==> config.mk <==
export PLATFORM = ihp-sg13g2
export DESIGN_NAME = pipe_if_id
export DESIGN_NICKNAME = d
export VERILOG_FILES = /design/src/rtl/pipe_pkg.sv /design/src/rtl/pipe_if_id_sat_counter.sv /design/src/rtl/pipe_if_id.sv
export SDC_FILE = /design/constraint.sdc
export NUM_CORES = 1
export LEC_CHECK = 0
export BUFFER_PORTS_ARGS = -buffer_cell sg13g2_buf_2
export CORE_ASPECT_RATIO = 0.5
export CORE_MARGIN = 24
export CORE_UTILIZATION = 40
export CTS_CLUSTER_DIAMETER = 60
export DETAILED_ROUTE_END_ITERATION = 8
export GPL_ROUTABILITY_DRIVEN = 1
export GPL_TIMING_DRIVEN = 0
export PLACE_DENSITY = 0.75
export SETUP_SLACK_MARGIN = 0.2
export SLEW_MARGIN = 20
export SYNTH_ARGS = -nofsm -noshare
export SYNTH_HDL_FRONTEND = slang
export SYNTH_SLANG_ARGS = --single-unit
==> constraint.sdc <==
create_clock -name clk -period 1.3 [get_ports clk]
set_clock_uncertainty 0.1 [all_clocks]
set_input_delay 0.065 -clock clk [delete_from_list [all_inputs] [get_ports clk]]
set_output_delay 0.065 -clock clk [all_outputs]
set_load 0.02 [all_outputs]
==> src/rtl/pipe_pkg.sv <==
// Shared definitions for the RV32I pipeline registers (if_id, id_ex, ex_mem, mem_wb).
package pipe_pkg;

  localparam int XLEN     = 32;
  localparam int RD_LSB   = 7;
  localparam int RS1_LSB  = 15;
  localparam int RS2_LSB  = 20;
  localparam int OPCODE_W = 7;

  // addi x0,x0,0: the canonical bubble
  localparam logic [31:0] NOP_INSTR = 32'h0000_0013;

  typedef struct packed {
    logic [XLEN-1:0] instr;
    logic [XLEN-1:0] pc;
    logic [XLEN-1:0] pcplus4;
    logic            valid;
  } if_id_t;

endpackage

==> src/rtl/pipe_if_id_sat_counter.sv <==
// Saturating up-counter with synchronous clear; reset overrides clear, clear overrides increment.
module sat_counter #(
  parameter int CNT_WIDTH = 16
) (
  input  logic                 clk,
  input  logic                 rst,
  input  logic                 inc,
  input  logic                 clr,
  output logic [CNT_WIDTH-1:0] count
);

  logic [CNT_WIDTH-1:0] cnt_q, cnt_d;

  always_comb begin
    cnt_d = cnt_q;
    if (clr)                   cnt_d = '0;
    else if (inc && !(&cnt_q)) cnt_d = cnt_q + 1'b1;
  end

  always_ff @(posedge clk) begin
    if (rst) cnt_q <= '0;
    else     cnt_q <= cnt_d;
  end

  assign count = cnt_q;

endmodule

==> src/rtl/pipe_if_id.sv <==
// IF/ID pipeline register with valid bit, stall/flush, NOP substitution and stall/flush counters.
import pipe_pkg::*;

module pipe_if_id #(
  parameter int          ADDRESS_WIDTH  = 32,
  parameter int          DATA_WIDTH     = 32,
  parameter int          REG_ADDR_WIDTH = 5,
  parameter int          CNT_WIDTH      = 16,
  parameter logic [31:0] NOP_INSTR      = pipe_pkg::NOP_INSTR
) (
  input  logic                      clk,
  input  logic                      rst,
  input  logic [DATA_WIDTH-1:0]     rd,
  input  logic [ADDRESS_WIDTH-1:0]  pcf,
  input  logic [ADDRESS_WIDTH-1:0]  pcplus4f,
  input  logic                      validf,
  input  logic                      stalld,
  input  logic                      flushd,
  input  logic                      clr_cnt,
  output logic [DATA_WIDTH-1:0]     instrd,
  output logic [ADDRESS_WIDTH-1:0]  pcd,
  output logic [ADDRESS_WIDTH-1:0]  pcplus4d,
  output logic                      validd,
  output logic [REG_ADDR_WIDTH-1:0] rdd,
  output logic [REG_ADDR_WIDTH-1:0] rs1d,
  output logic [REG_ADDR_WIDTH-1:0] rs2d,
  output logic [OPCODE_W-1:0]       opcoded,
  output logic [CNT_WIDTH-1:0]      stall_cnt,
  output logic [CNT_WIDTH-1:0]      flush_cnt
);

  // The slot struct is sized by the package XLEN; the width parameters track it.
  if_id_t r_q, r_d;

  always_comb begin
    r_d = r_q;
    if (flushd) begin
      r_d.instr = NOP_INSTR;
      r_d.valid = 1'b0;
    end else if (!stalld) begin
      r_d.pc      = pcf;
      r_d.pcplus4 = pcplus4f;
      r_d.valid   = validf;
      r_d.instr   = validf ? rd : NOP_INSTR;
    end
  end

  always_ff @(posedge clk) begin
    if (rst) begin
      r_q.instr   <= NOP_INSTR;
      r_q.pc      <= '0;
      r_q.pcplus4 <= '0;
      r_q.valid   <= 1'b0;
    end else begin
      r_q <= r_d;
    end
  end

  assign instrd   = r_q.instr;
  assign pcd      = r_q.pc;
  assign pcplus4d = r_q.pcplus4;
  assign validd   = r_q.valid;

  // Fields come from the registered word, so bubbles decode as x0 everywhere.
  assign rdd     = r_q.instr[RD_LSB  +: REG_ADDR_WIDTH];
  assign rs1d    = r_q.instr[RS1_LSB +: REG_ADDR_WIDTH];
  assign rs2d    = r_q.instr[RS2_LSB +: REG_ADDR_WIDTH];
  assign opcoded = r_q.instr[0 +: OPCODE_W];

  sat_counter #(.CNT_WIDTH(CNT_WIDTH)) u_stall_cnt (
    .clk   (clk),
    .rst   (rst),
    .inc   (stalld && !flushd && r_q.valid),
    .clr   (clr_cnt),
    .count (stall_cnt)
  );

  sat_counter #(.CNT_WIDTH(CNT_WIDTH)) u_flush_cnt (
    .clk   (clk),
    .rst   (rst),
    .inc   (flushd),
    .clr   (clr_cnt),
    .count (flush_cnt)
  );

endmodule

* Yosys cells after proc, flatten, opt, wreduce, memory -nomap -nowiden
Cells that the tools add are included.
Word-level totals: word-level logic and storage cells 23, output and inout port bits 151, register bits after elaboration 129, input bits 102
Cells by class: bitwise logic cells 2, muxes and demuxes 1, add/subtract/negate cells 2, reduce and logical (&&, ||, !) cells 12
Operator list (number):
- $add 16x1->16 const B | 2
- $mux 32 | 1
- $reduce_and 16->1 | 2
- $logic_and 1x1->1 | 4
- $reduce_or 2->1 | 2
- $logic_not 1->1 | 3
- $not 1->1 | 2
- $reduce_and 2->1 | 1

* Logic depth before layout (Yosys ltp)
Gate-level depths: netlist of the first run.
depth after elaboration 4, gate-level depth with buffers 7, gate-level depth less buffers 4

* Hierarchy
From an unflattened synthesis of the first run, not the netlist that was laid out.
Unflattened totals: cell total of the unflattened synthesis 613, area total of the unflattened synthesis 11480.4 um2
Modules (own cells, without submodules):
- pipe_if_id | sequential area each 4751.9 um2, area each 8308.9 um2, cells an instance 419, instances 1
- sat_counter | sequential area each 783.8 um2, area each 1585.8 um2, cells an instance 97, instances 2

* Worst setup path before layout of the first run
No wires, ideal clock.
kind register -> register, start point register u_flush_cnt.cnt_q[0], in the netlist u_flush_cnt.count[0], end point register u_flush_cnt.cnt_q[12], in the netlist u_flush_cnt.count[12], stages on the path, launching flop included 7, library setup time 0.122 ns, path slack -0.017 ns, data required time 1.078 ns, buffers on the path 2, data arrival time 1.095 ns, clock period less this slack 1.317 ns, cell sequence dfrbpq_1 > buf_8 > nand3_1 > buf_2 > nor4_2 > and4_1 > mux2_1
On the way: word-level cells in the longest chain between the ends 3, elaborated cells on any way between the ends 4, classes of those cells add/sub: 1; reduce/logical: 3
RTL lines:
- from (decl) | RTL line pipe_if_id_sat_counter.sv:12 | logic [CNT_WIDTH-1:0] cnt_q, cnt_d;
- from (signal assigned) | RTL line pipe_if_id_sat_counter.sv:22 | else cnt_q <= cnt_d;
- branches (longest 3 deep; another with $add 16x1->16)
Several ways; the timed one is not identified. A chain may end at the register's enable or synchronous reset.

* Worst setup path in the final report of the first run
start point register u_flush_cnt.cnt_q[5], in the netlist u_flush_cnt.count[5], end point register u_flush_cnt.cnt_q[15], in the netlist u_flush_cnt.count[15]
Same word-level chain as after synthesis.

==> out/metrics.csv, run 1 <==
metric,value,unit
clk_pin_slew_worst_paths,20,ps
slowest_stage,dfrbpq_1,
coreArea,25260,um^2
finalInstanceArea,18100,um^2
metal3_length,10810,um
taps,0,
synth_area,10620,um^2
critPathBufInv,1,
clkSinkCount,129,
seq_power_share,48.1,%
fin_ws,11.48,ps
drcViolationCount,0,
drv_cap,0,
grt_usage,9.806,%
cp-end-kind,flop,
ctsLongestPathBuffers,3,
gr-max-usage-layer,Metal2,
p_per_area,636.8,nW/um^2
dpl.hpwl,23680,um
grt_pass1_vias,6623,
die_width,278.5,um
place_ws,-183.9,ps
use_metal4,1.005,%
critPathArrivalTime,1410,ps
ys_seq_area_share,59.49,%
synth_top_area_share,59.49,%
vias,6879,
p_sw,1939,uW
grt_max_degree,17,
layout.nets,1348,
area_growth,70.33,%
drt-vias-per-instance,5.512,
p_int,9583,uW
io_buffers,250,
drt_iter0_markers,522,
placed_area,14120,um^2
tightest_slew,266.7,ps
io_pins,253,
final_common_cell,buf_2,
combPwrFrac,7.1,%
metal4_length,2810,um
cp_max_fo,7,
cts_tree,done,
numCtsBuffers,49,
ys_warn_count,1,
rows,29,
period_share,99.12,%
finalHoldViolations,0,
p_leak,0.6189,uW
slew_headroom,89.37,%
hold_path_class,primary input to flop,
status,finished with violations,
synthFlopType,dfrbpq_1,
crit_chain,nand3_1 > nor4_2 > buf_2 > nand4_1 > a21oi_1,
htreeDepth,5,
num_antenna_cells,0,
firstDrtPassIters,5,
clockPowerShare,44.8,%
vdd_drop_max,20750,uV
fin_crit,1289,ps
maxSlewViolCount,0,
postRouteAntennaNets,0,
cpPeakStageDelay,240,ps
insertion_delay,360,ps
die_area,45460,um^2
yosysTopAreaCell,dfrbpq_1,
rsz0062_at_grt,yes,
metal2_usage,29.62,%
synthCells,619,
grt.overflow.total,0,
max_freq,776.1,MHz
start_kind,flop,
dp_cells,1035,
antenna_found_initial,0,
synth.top_cells.by_area,"dfrbpq_1 59%, nand2_1 9.3%, a21oi_1 7.3%, buf_1 3.9%, nor2_1 3.2%",
nFillCells,1072,
wl_per_cell,28.23,um
stdcell_count,1248,
crit_type,flop to flop,
drive_gt1_share,30.37,%
grt_pass1_wl,50750,um
avgSynthCellArea,17.16,um^2
p_sw_share,16.83,%
start_util,42.06,%
finalSetupViolations,0,
wl,35240,um
whs,26.58,ps
place.gp.congestion,0.5524,
worstPathRequired,1420,ps
die_h,163.2,um
metal3_usage,10.95,%
cts_root_buf,buf_8,
path_delay_family,simple AND/OR/NAND/NOR gates,
synth-seq-cells,129,
routedLengthmetal2,21610,um
synth_cell_types,32,
violations,max-fanout violations,
drv_fanout,1,
final_cell_mix,"269 x buf_2, 135 x nand2_1, 129 x tiehi",
-- path summary, 6_finish.rpt --
kind	end	slack (ps)	startpoint	depth (start not counted)
setup / recovery	u_flush_cnt.count[15]	10	u_flush_cnt.count[5]	5
hold / removal	pcd[2]	30	rst	4
setup reg to reg	u_flush_cnt.count[15]	10	u_flush_cnt.count[5]	5
hold reg to reg	pcd[28]	190	pcd[28]	2
-- through the flow --
| stage | total power [uW] | utilization, % | setup TNS [ps] |
|---|---|---|---|
| after global routing | 11820 | 71.65 | -187.7 |
| after global placement | 6106 | 54.81 | 0 |
| after floorplan | 5852 | - | 0 |
| final | 11520 | 71.65 | 0 |
| after detailed placement | 6148 | 55.90 | -6554 |
| after CTS | 11510 | 70.34 | 0 |
-- power groups by stage --
| stage | sequential (uW) | clock [uW] | combinational (uW) |
|---|---|---|---|
| after floorplan | 5630 | 0 | 219 |
| after global placement | 5580 | 0 | 530 |
| after detailed placement | 5580 | 0 | 569 |
| after CTS | 5540 | 5190 | 782 |
| after global routing | 5550 | 5390 | 883 |
| final | 5540 | 5160 | 816 |
-- sequential cells by signal, indices dropped and copies added, names as in the netlist --
register	flops
instrd	32
pcd	32
pcplus4d	32
u_flush_cnt.count	16
u_stall_cnt.count	16
validd	1
-- cell families after synthesis --
| family | share of synthesized area [%] |
|---|---|
| multiplexers | 1.025 |
| AO/OA/AOI/OAI | 12.39 |
| other | 0.06832 |
| flip-flops | 59.49 |
| AND/OR/NAND/NOR | 21.08 |
| buffers and inverters | 5.944 |
-- synthesized netlist by cell type, types with 5 or more instances --
| cell type | n |
|---|---|
| a22oi_1 | 29 |
| mux2_1 | 6 |
| nor2_1 | 47 |
| nor3_1 | 13 |
| nand2b_1 | 7 |
| buf_1 | 57 |
| a21oi_1 | 85 |
| nand3_1 | 13 |
| dfrbpq_1 | 129 |
| nand4_1 | 11 |
| nand2_1 | 136 |
| and2_1 | 12 |
| a221oi_1 | 5 |
| inv_1 | 11 |
| buf_2 | 5 |
| o21ai_1 | 16 |
| or3_1 | 6 |
-- repair_timing --
action                                 in CTS  in global routing
pin swaps                                  23                 30
endpoints found under the hold margin     102                  1
setup endpoints to repair                  33                 79
hold buffers                              109                  1
setup buffers                              27                 24
gates resized for setup                    23                 38
-- area by class of cell --
class	count	area, um^2	share of cell area (%)
Buffer	67	596.9	3.299
Clock buffer	52	1526	8.433
Clock inverter	1	5.443	0.03008
Inverter	11	59.88	0.3309
Multi-Input combinational cell	411	3788	20.94
Sequential cell	129	6354	35.11
Tie cell	129	936.2	5.174
Timing Repair Buffer	448	4828	26.68
-- tightest hold or removal path, cell delays in order --
cell	delay, ps
buf_1	100
buf_1	130
buf_1	110
a21oi_1	40
-- metal layers --
layer | share of wire [%] | up-vias
Metal1 | - | 3321
Metal2 | 61 | 3201
Metal3 | 31 | 355
Metal4 | 8.0 | 2
Metal5 | 0.017 | -
No activity file was read; power rests on OpenSTA's default activity.
==> inputs of run 2 (changes only) <==
CORE_UTILIZATION = 47   (was 40)
PLACE_DENSITY = 0.85   (was 0.75)
==> run 2 against run 1 <==
  * The run ends with max-fanout violations, negative setup slack unresolved
  * Via count rose by 12%
  * First-iteration DRC count rose by 93%
  * Clock power grew 3%
  * Utilization up 12 points
  * Die area shrank 12%
  * Maximum frequency is 7.1% lower
  * Global-route usage rose by 2.8 points
  * Setup slack got worse by 98 ps
  * Critical path depth decreased by 1
  * Largest cell class unchanged
==> out/metrics.csv, run 2 (synthesis gave the netlist of run 1 again) <==
metric,value,unit
status,finished with violations,
violations,"max-fanout violations, negative setup slack",
tightest_slew,258.1,ps
taps,0,
stdcell_count,1245,
endpoint,u_flush_cnt.count[12],
grt.overflow.total,0,
cts_tree,done,
rows,27,
finalSetupViolations,10,
rsz0062_at_grt,yes,
cp-end-kind,flop,
drv_cap,0,
period_share,106.6,%
rrSetupSlack,-90,ps
insertion_delay,360,ps
io_buffers,250,
start_util,49.06,%
drt-vias-per-instance,6.165,
r2r-start,u_flush_cnt.count[7],
drt_iter0_markers,1005,
nFillCells,646,
area_growth,70.59,%
die_width,260.6,um
maxSlewViolCount,0,
multi_input_area,3827,um^2
worstPathRequired,1440,ps
whs,16.87,ps
coreArea,21650,um^2
postRouteAntennaNets,0,
finalInstanceArea,18120,um^2
ctsLongestPathBuffers,3,
layout.nets,1345,
dp_cells,1035,
vias,7675,
vdd_drop_max,14040,uV
grt_pass1_wl,56920,um
dpl.hpwl,23900,um
place.gp.congestion,0.5548,
worst_r2r_path_depth,4,
htreeDepth,5,
drive_gt1_share,31.57,%
firstDrtPassIters,4,
num_antenna_cells,0,
p_leak,0.4193,uW
final_common_cell,buf_2,
drv_fanout,1,
final_cell_mix,"278 x buf_2, 134 x nand2_1, 129 x tiehi",
clk_pin_slew_worst_paths,30,ps
worstReg2RegEnd,u_flush_cnt.count[12],
max_freq,721.3,MHz
io_pins,253,
placed_area,14120,um^2
die_area,40220,um^2
wl_per_cell,34.34,um
seq_area,6349,um^2
grt_pass1_vias,6955,
critPathArrivalTime,1530,ps
start_kind,flop,
timing.setup.tns,-550.3,ps
fin_ws,-86.31,ps
numCtsBuffers,49,
slew_headroom,89.71,%
crit_type,flop to flop,
finalHoldViolations,0,
cp_max_fo,6,
fin_crit,1386,ps
cp-startpoint,u_flush_cnt.count[7],
p_per_area,645.9,nW/um^2
cts_root_buf,buf_8,
die_h,154.3,um
wl,42750,um
clkSinkCount,129,
antenna_found_initial,0,
hold_path_class,primary input to flop,
grt_max_degree,17,
total_power,11710,uW
drcViolationCount,0,
grt_usage,12.58,%
[run 2: final cells by class]
cell class | count | share of cell area, %
flip-flops and latches | 129 | 35.03
multi-input cells | 411 | 21.12
plain buffers | 67 | 3.304
inverters | 11 | 0.3304
clock inverters | 1 | 0.03004
repair buffers | 445 | 26.60
tie cells | 129 | 5.166
clock buffers | 52 | 8.420
[run 2: through the flow]
stage               util (%)  setup WS, ps
CTS                    82.11         109.0
floorplan                  -         62.31
detailed placement     65.20        -312.4
global placement       63.93         19.69
global route           83.69        -147.3
finish                 83.69        -86.31
[run 2: power by group]
group	internal, uW	switching [uW]
clock	3670	1620
combinational	414	449
sequential	5500	45.9
[run 2: timing repair]
| item | CTS | global route |
|---|---|---|
| pin swaps | 20 | 26 |
| setup endpoints to repair | 80 | 92 |
| hold buffers | 111 | 0 |
| setup buffers | 23 | 25 |
| endpoints found under the hold margin | 101 | 0 |
| resized for setup | 26 | 48 |
[run 2: how the worst min path moves through the flow]
stage / to / cells past startpoint / start
finish: pcplus4d[0] / 6 / flushd
global route: pcplus4d[0] / 6 / flushd
CTS: u_flush_cnt.count[0] / 4 / rst
detailed placement: pcplus4d[15] / 3 / pcplus4f[15]
global placement: pcd[21] / 3 / pcf[21]
floorplan: pcd[0] / 2 / pcf[0]
[run 2: worst max-delay path, cell delays in order, from the launching register on]
cell and delay (ps):
dfrbpq_1 280, nand3_1 210, nor4_2 230, and4_1 240, mux2_1 190
[run 2: layer usage]
metal / vias to the layer above / share of wire (%) / routed length (um) / track usage (%)
Metal1: 3316 / - / - / -
Metal2: 3631 / 55 / 23430 / 37.70
Metal3: 720 / 31 / 13140 / 13.62
Metal4: 8 / 14 / 6162 / 2.254
Metal5: - / 0.054 / 23 / 0
==> inputs of run 3 (changes only) <==
HOLD_SLACK_MARGIN = 0.15   (was default)
PLACE_DENSITY = 0.84   (was 0.85)
SYNTH_HIERARCHICAL = 1   (was default)
==> run 3 against run 2 <==
  * The run ends with negative hold slack, max-fanout violations, negative setup slack unresolved
  * Count of clock-buffer cells in the layout is 1 higher
  * Area after synthesis is 8.1% higher
  * Largest power group unchanged
  * Critical path type unchanged
  * Setup slack better by 48 ps
  * Global-route usage is 0.46 points lower
  * Hold slack worse by 67 ps
  * Sequential power hardly changed
  * Non-clock buffer count is 64 higher
  * Combinational power is 21% higher
  * Critical endpoint is now u_flush_cnt/count[8]
  * Sequential share of layout area is 3.2 points lower
==> out/metrics.csv, run 3 <==
metric,value,unit
synth.top_cells.by_area,"dfrbpq_1 55%, a21oi_2 7.6%, nand2_2 5.7%, nand2_1 5.0%, nor2_1 3.2%",
slew_headroom,86.15,%
period_share,102.9,%
vdd_drop_max,9969,uV
grt_pass1_wl,59190,um
cp-end-kind,flop,
critPathBufInv,4,
finalSetupViolations,7,
firstDrtPassIters,4,
post-route-util,85.50,%
p_sw,2183,uW
numCtsBuffers,49,
whs,-50.56,ps
rsz0062_at_grt,yes,
grt_pass1_vias,7382,
postRouteAntennaNets,0,
start_util,49.13,%
drt-vias-per-instance,5.949,
final_common_cell,buf_2,
status,finished with violations,
grt_max_degree,17,
clockPowerShare,44.6,%
fin_crit,1338,ps
layout.nets,1406,
htreeDepth,5,
ctsLongestPathBuffers,3,
antenna_found_initial,0,
final_cell_mix,"281 x buf_2, 148 x dlygate4sd3_1, 129 x tiehi",
netlist_top_cells_count,"129 x dfrbpq_1, 79 x nand2_1, 60 x a21oi_2, 60 x nand2_2, 50 x nor2_1",
drv_fanout,1,
synth_cell_types,32,
die_width,269.0,um
maxSlewViolCount,0,
p_sw_share,18.34,%
finalHoldViolations,1,
cts_root_buf,buf_8,
path_delay_family,simple AND/OR/NAND/NOR gates,
slowest_stage,dfrbpq_2,
ys_seq_area_share,55.05,%
seq_power_share,46.7,%
place.gp.congestion,0.5394,
fin_ws,-37.97,ps
drv_cap,0,
num_antenna_cells,0,
dpl.hpwl,23780,um
cp_max_fo,5,
hold_path_class,primary input to flop,
place_ws,-621.4,ps
vias,7775,
critPathArrivalTime,1480,ps
cpPeakStageDelay,200,ps
clkSinkCount,129,
crit_type,flop to flop,
coreArea,23370,um^2
drt_iter0_markers,751,
synth-seq-cells,129,
ys_warn_count,5,
synth_top_area_share,55.05,%
die_h,158.5,um
combPwrFrac,8.7,%
avgSynthCellArea,18.73,um^2
tightest_slew,347.3,ps
cts_tree,done,
p_per_area,595.8,nW/um^2
io_pins,253,
crit_chain,nand4_1 > buf_4 > nor3_2 > buf_8 > buf_1 > buf_2 > nand3_1 > nand2b_1,
die_area,42650,um^2
taps,0,
io_buffers,251,
start_kind,flop,
drive_gt1_share,42.23,%
synth_area,11480,um^2
p_int,9721,uW
area_growth,74.04,%
wl,44530,um
clk_pin_slew_worst_paths,30,ps
yosysTopAreaCell,dfrbpq_1,
violations,"negative hold slack, max-fanout violations, negative setup slack",
insertion_delay,370,ps
p_leak,0.4450,uW
grt.overflow.total,0,
wl_per_cell,34.07,um
synthCells,613,
synthFlopType,dfrbpq_1,
rows,28,
max_freq,747.4,MHz
drcViolationCount,0,
synth.most_common_cell,dfrbpq_1,
grt_usage,12.12,%
worstPathRequired,1440,ps
[run 3: cell count changes after synthesis, sizes merged, moves of 5 or more]
cell    change
buf         -5
nand4       -5
nand3       +9
inv         -9
a21oi       +8
a221oi      -5
[run 3: cell families (layout without fill, tap and decap cells)]
logic type	Yosys count	after routing	synth area share [%]
multiplexers	6	6	0.9483
XOR/XNOR	2	2	0.2529
other	3	129	0.1897
AO/OA/AOI/OAI	135	135	13.96
buffers and inverters	64	632	7.681
flip-flops	129	129	55.05
AND/OR/NAND/NOR	274	274	21.92
[run 3: cell type report]
cell class / count / area, um^2
multi-input cells: 417 / 4409
clock inverters: 1 / 5.443
clock buffers: 53 / 1533
tie cells: 129 / 936.2
inverters: 2 / 10.89
flip-flops and latches: 129 / 6363
plain buffers: 62 / 892.7
fillers: 709 / 3387
repair buffers: 514 / 5831
[run 3: repair_timing]
item                       4_1_cts  5_1_grt
setup endpoints to repair       94       90
gates resized for setup         36       59
hold endpoints to repair       119        5
hold buffers                   148        1
pin swaps                       27       33
setup buffers                   55       21
[run 3: worst paths after layout]
path,slack (ps),end,from,cells past startpoint
setup / recovery,-40,u_flush_cnt/count[8],u_flush_cnt/count[4],8
hold / removal,-50,u_flush_cnt/count[0],flushd,3
setup reg to reg,-40,u_flush_cnt/count[8],u_flush_cnt/count[4],8
hold reg to reg,190,pcd[12],pcd[12],2
[run 3: per-stage QoR]
step	power, uW	setup TNS, ps	area (um^2)	instances	hold slack (ps)
after CTS	11710	0	19520	1286	-102.1
after floorplan	5970	0	12450	739	70.76
after detailed placement	6274	-36590	15010	1029	143.4
after global routing	12190	-542.4	19980	1307	-49.69
final	11900	-85.50	19980	1307	-50.56
after global placement	6231	-686.7	14730	990	141.0
[run 3: power groups by stage]
stage | sequential (uW) | combinational (uW) | clock, uW
after floorplan | 5640 | 329 | 0
after global placement | 5580 | 648 | 0
after detailed placement | 5590 | 687 | 0
after CTS | 5550 | 961 | 5200
after global routing | 5560 | 1100 | 5530
final | 5550 | 1040 | 5310
[run 3: worst min-delay path, cell delays in order]
cell	delay, ps
buf_2	130
o21ai_1	130
a21oi_1	40
[run 3: routing by layer]
metal / global-route usage, % / wire length (um) / up-vias
Metal4: 2.759 / 5935 / 22
Metal5: 0 / 105 / -
Metal1: - / - / 3430
Metal3: 13.31 / 13520 / 609
Metal2: 35.08 / 24970 / 3714
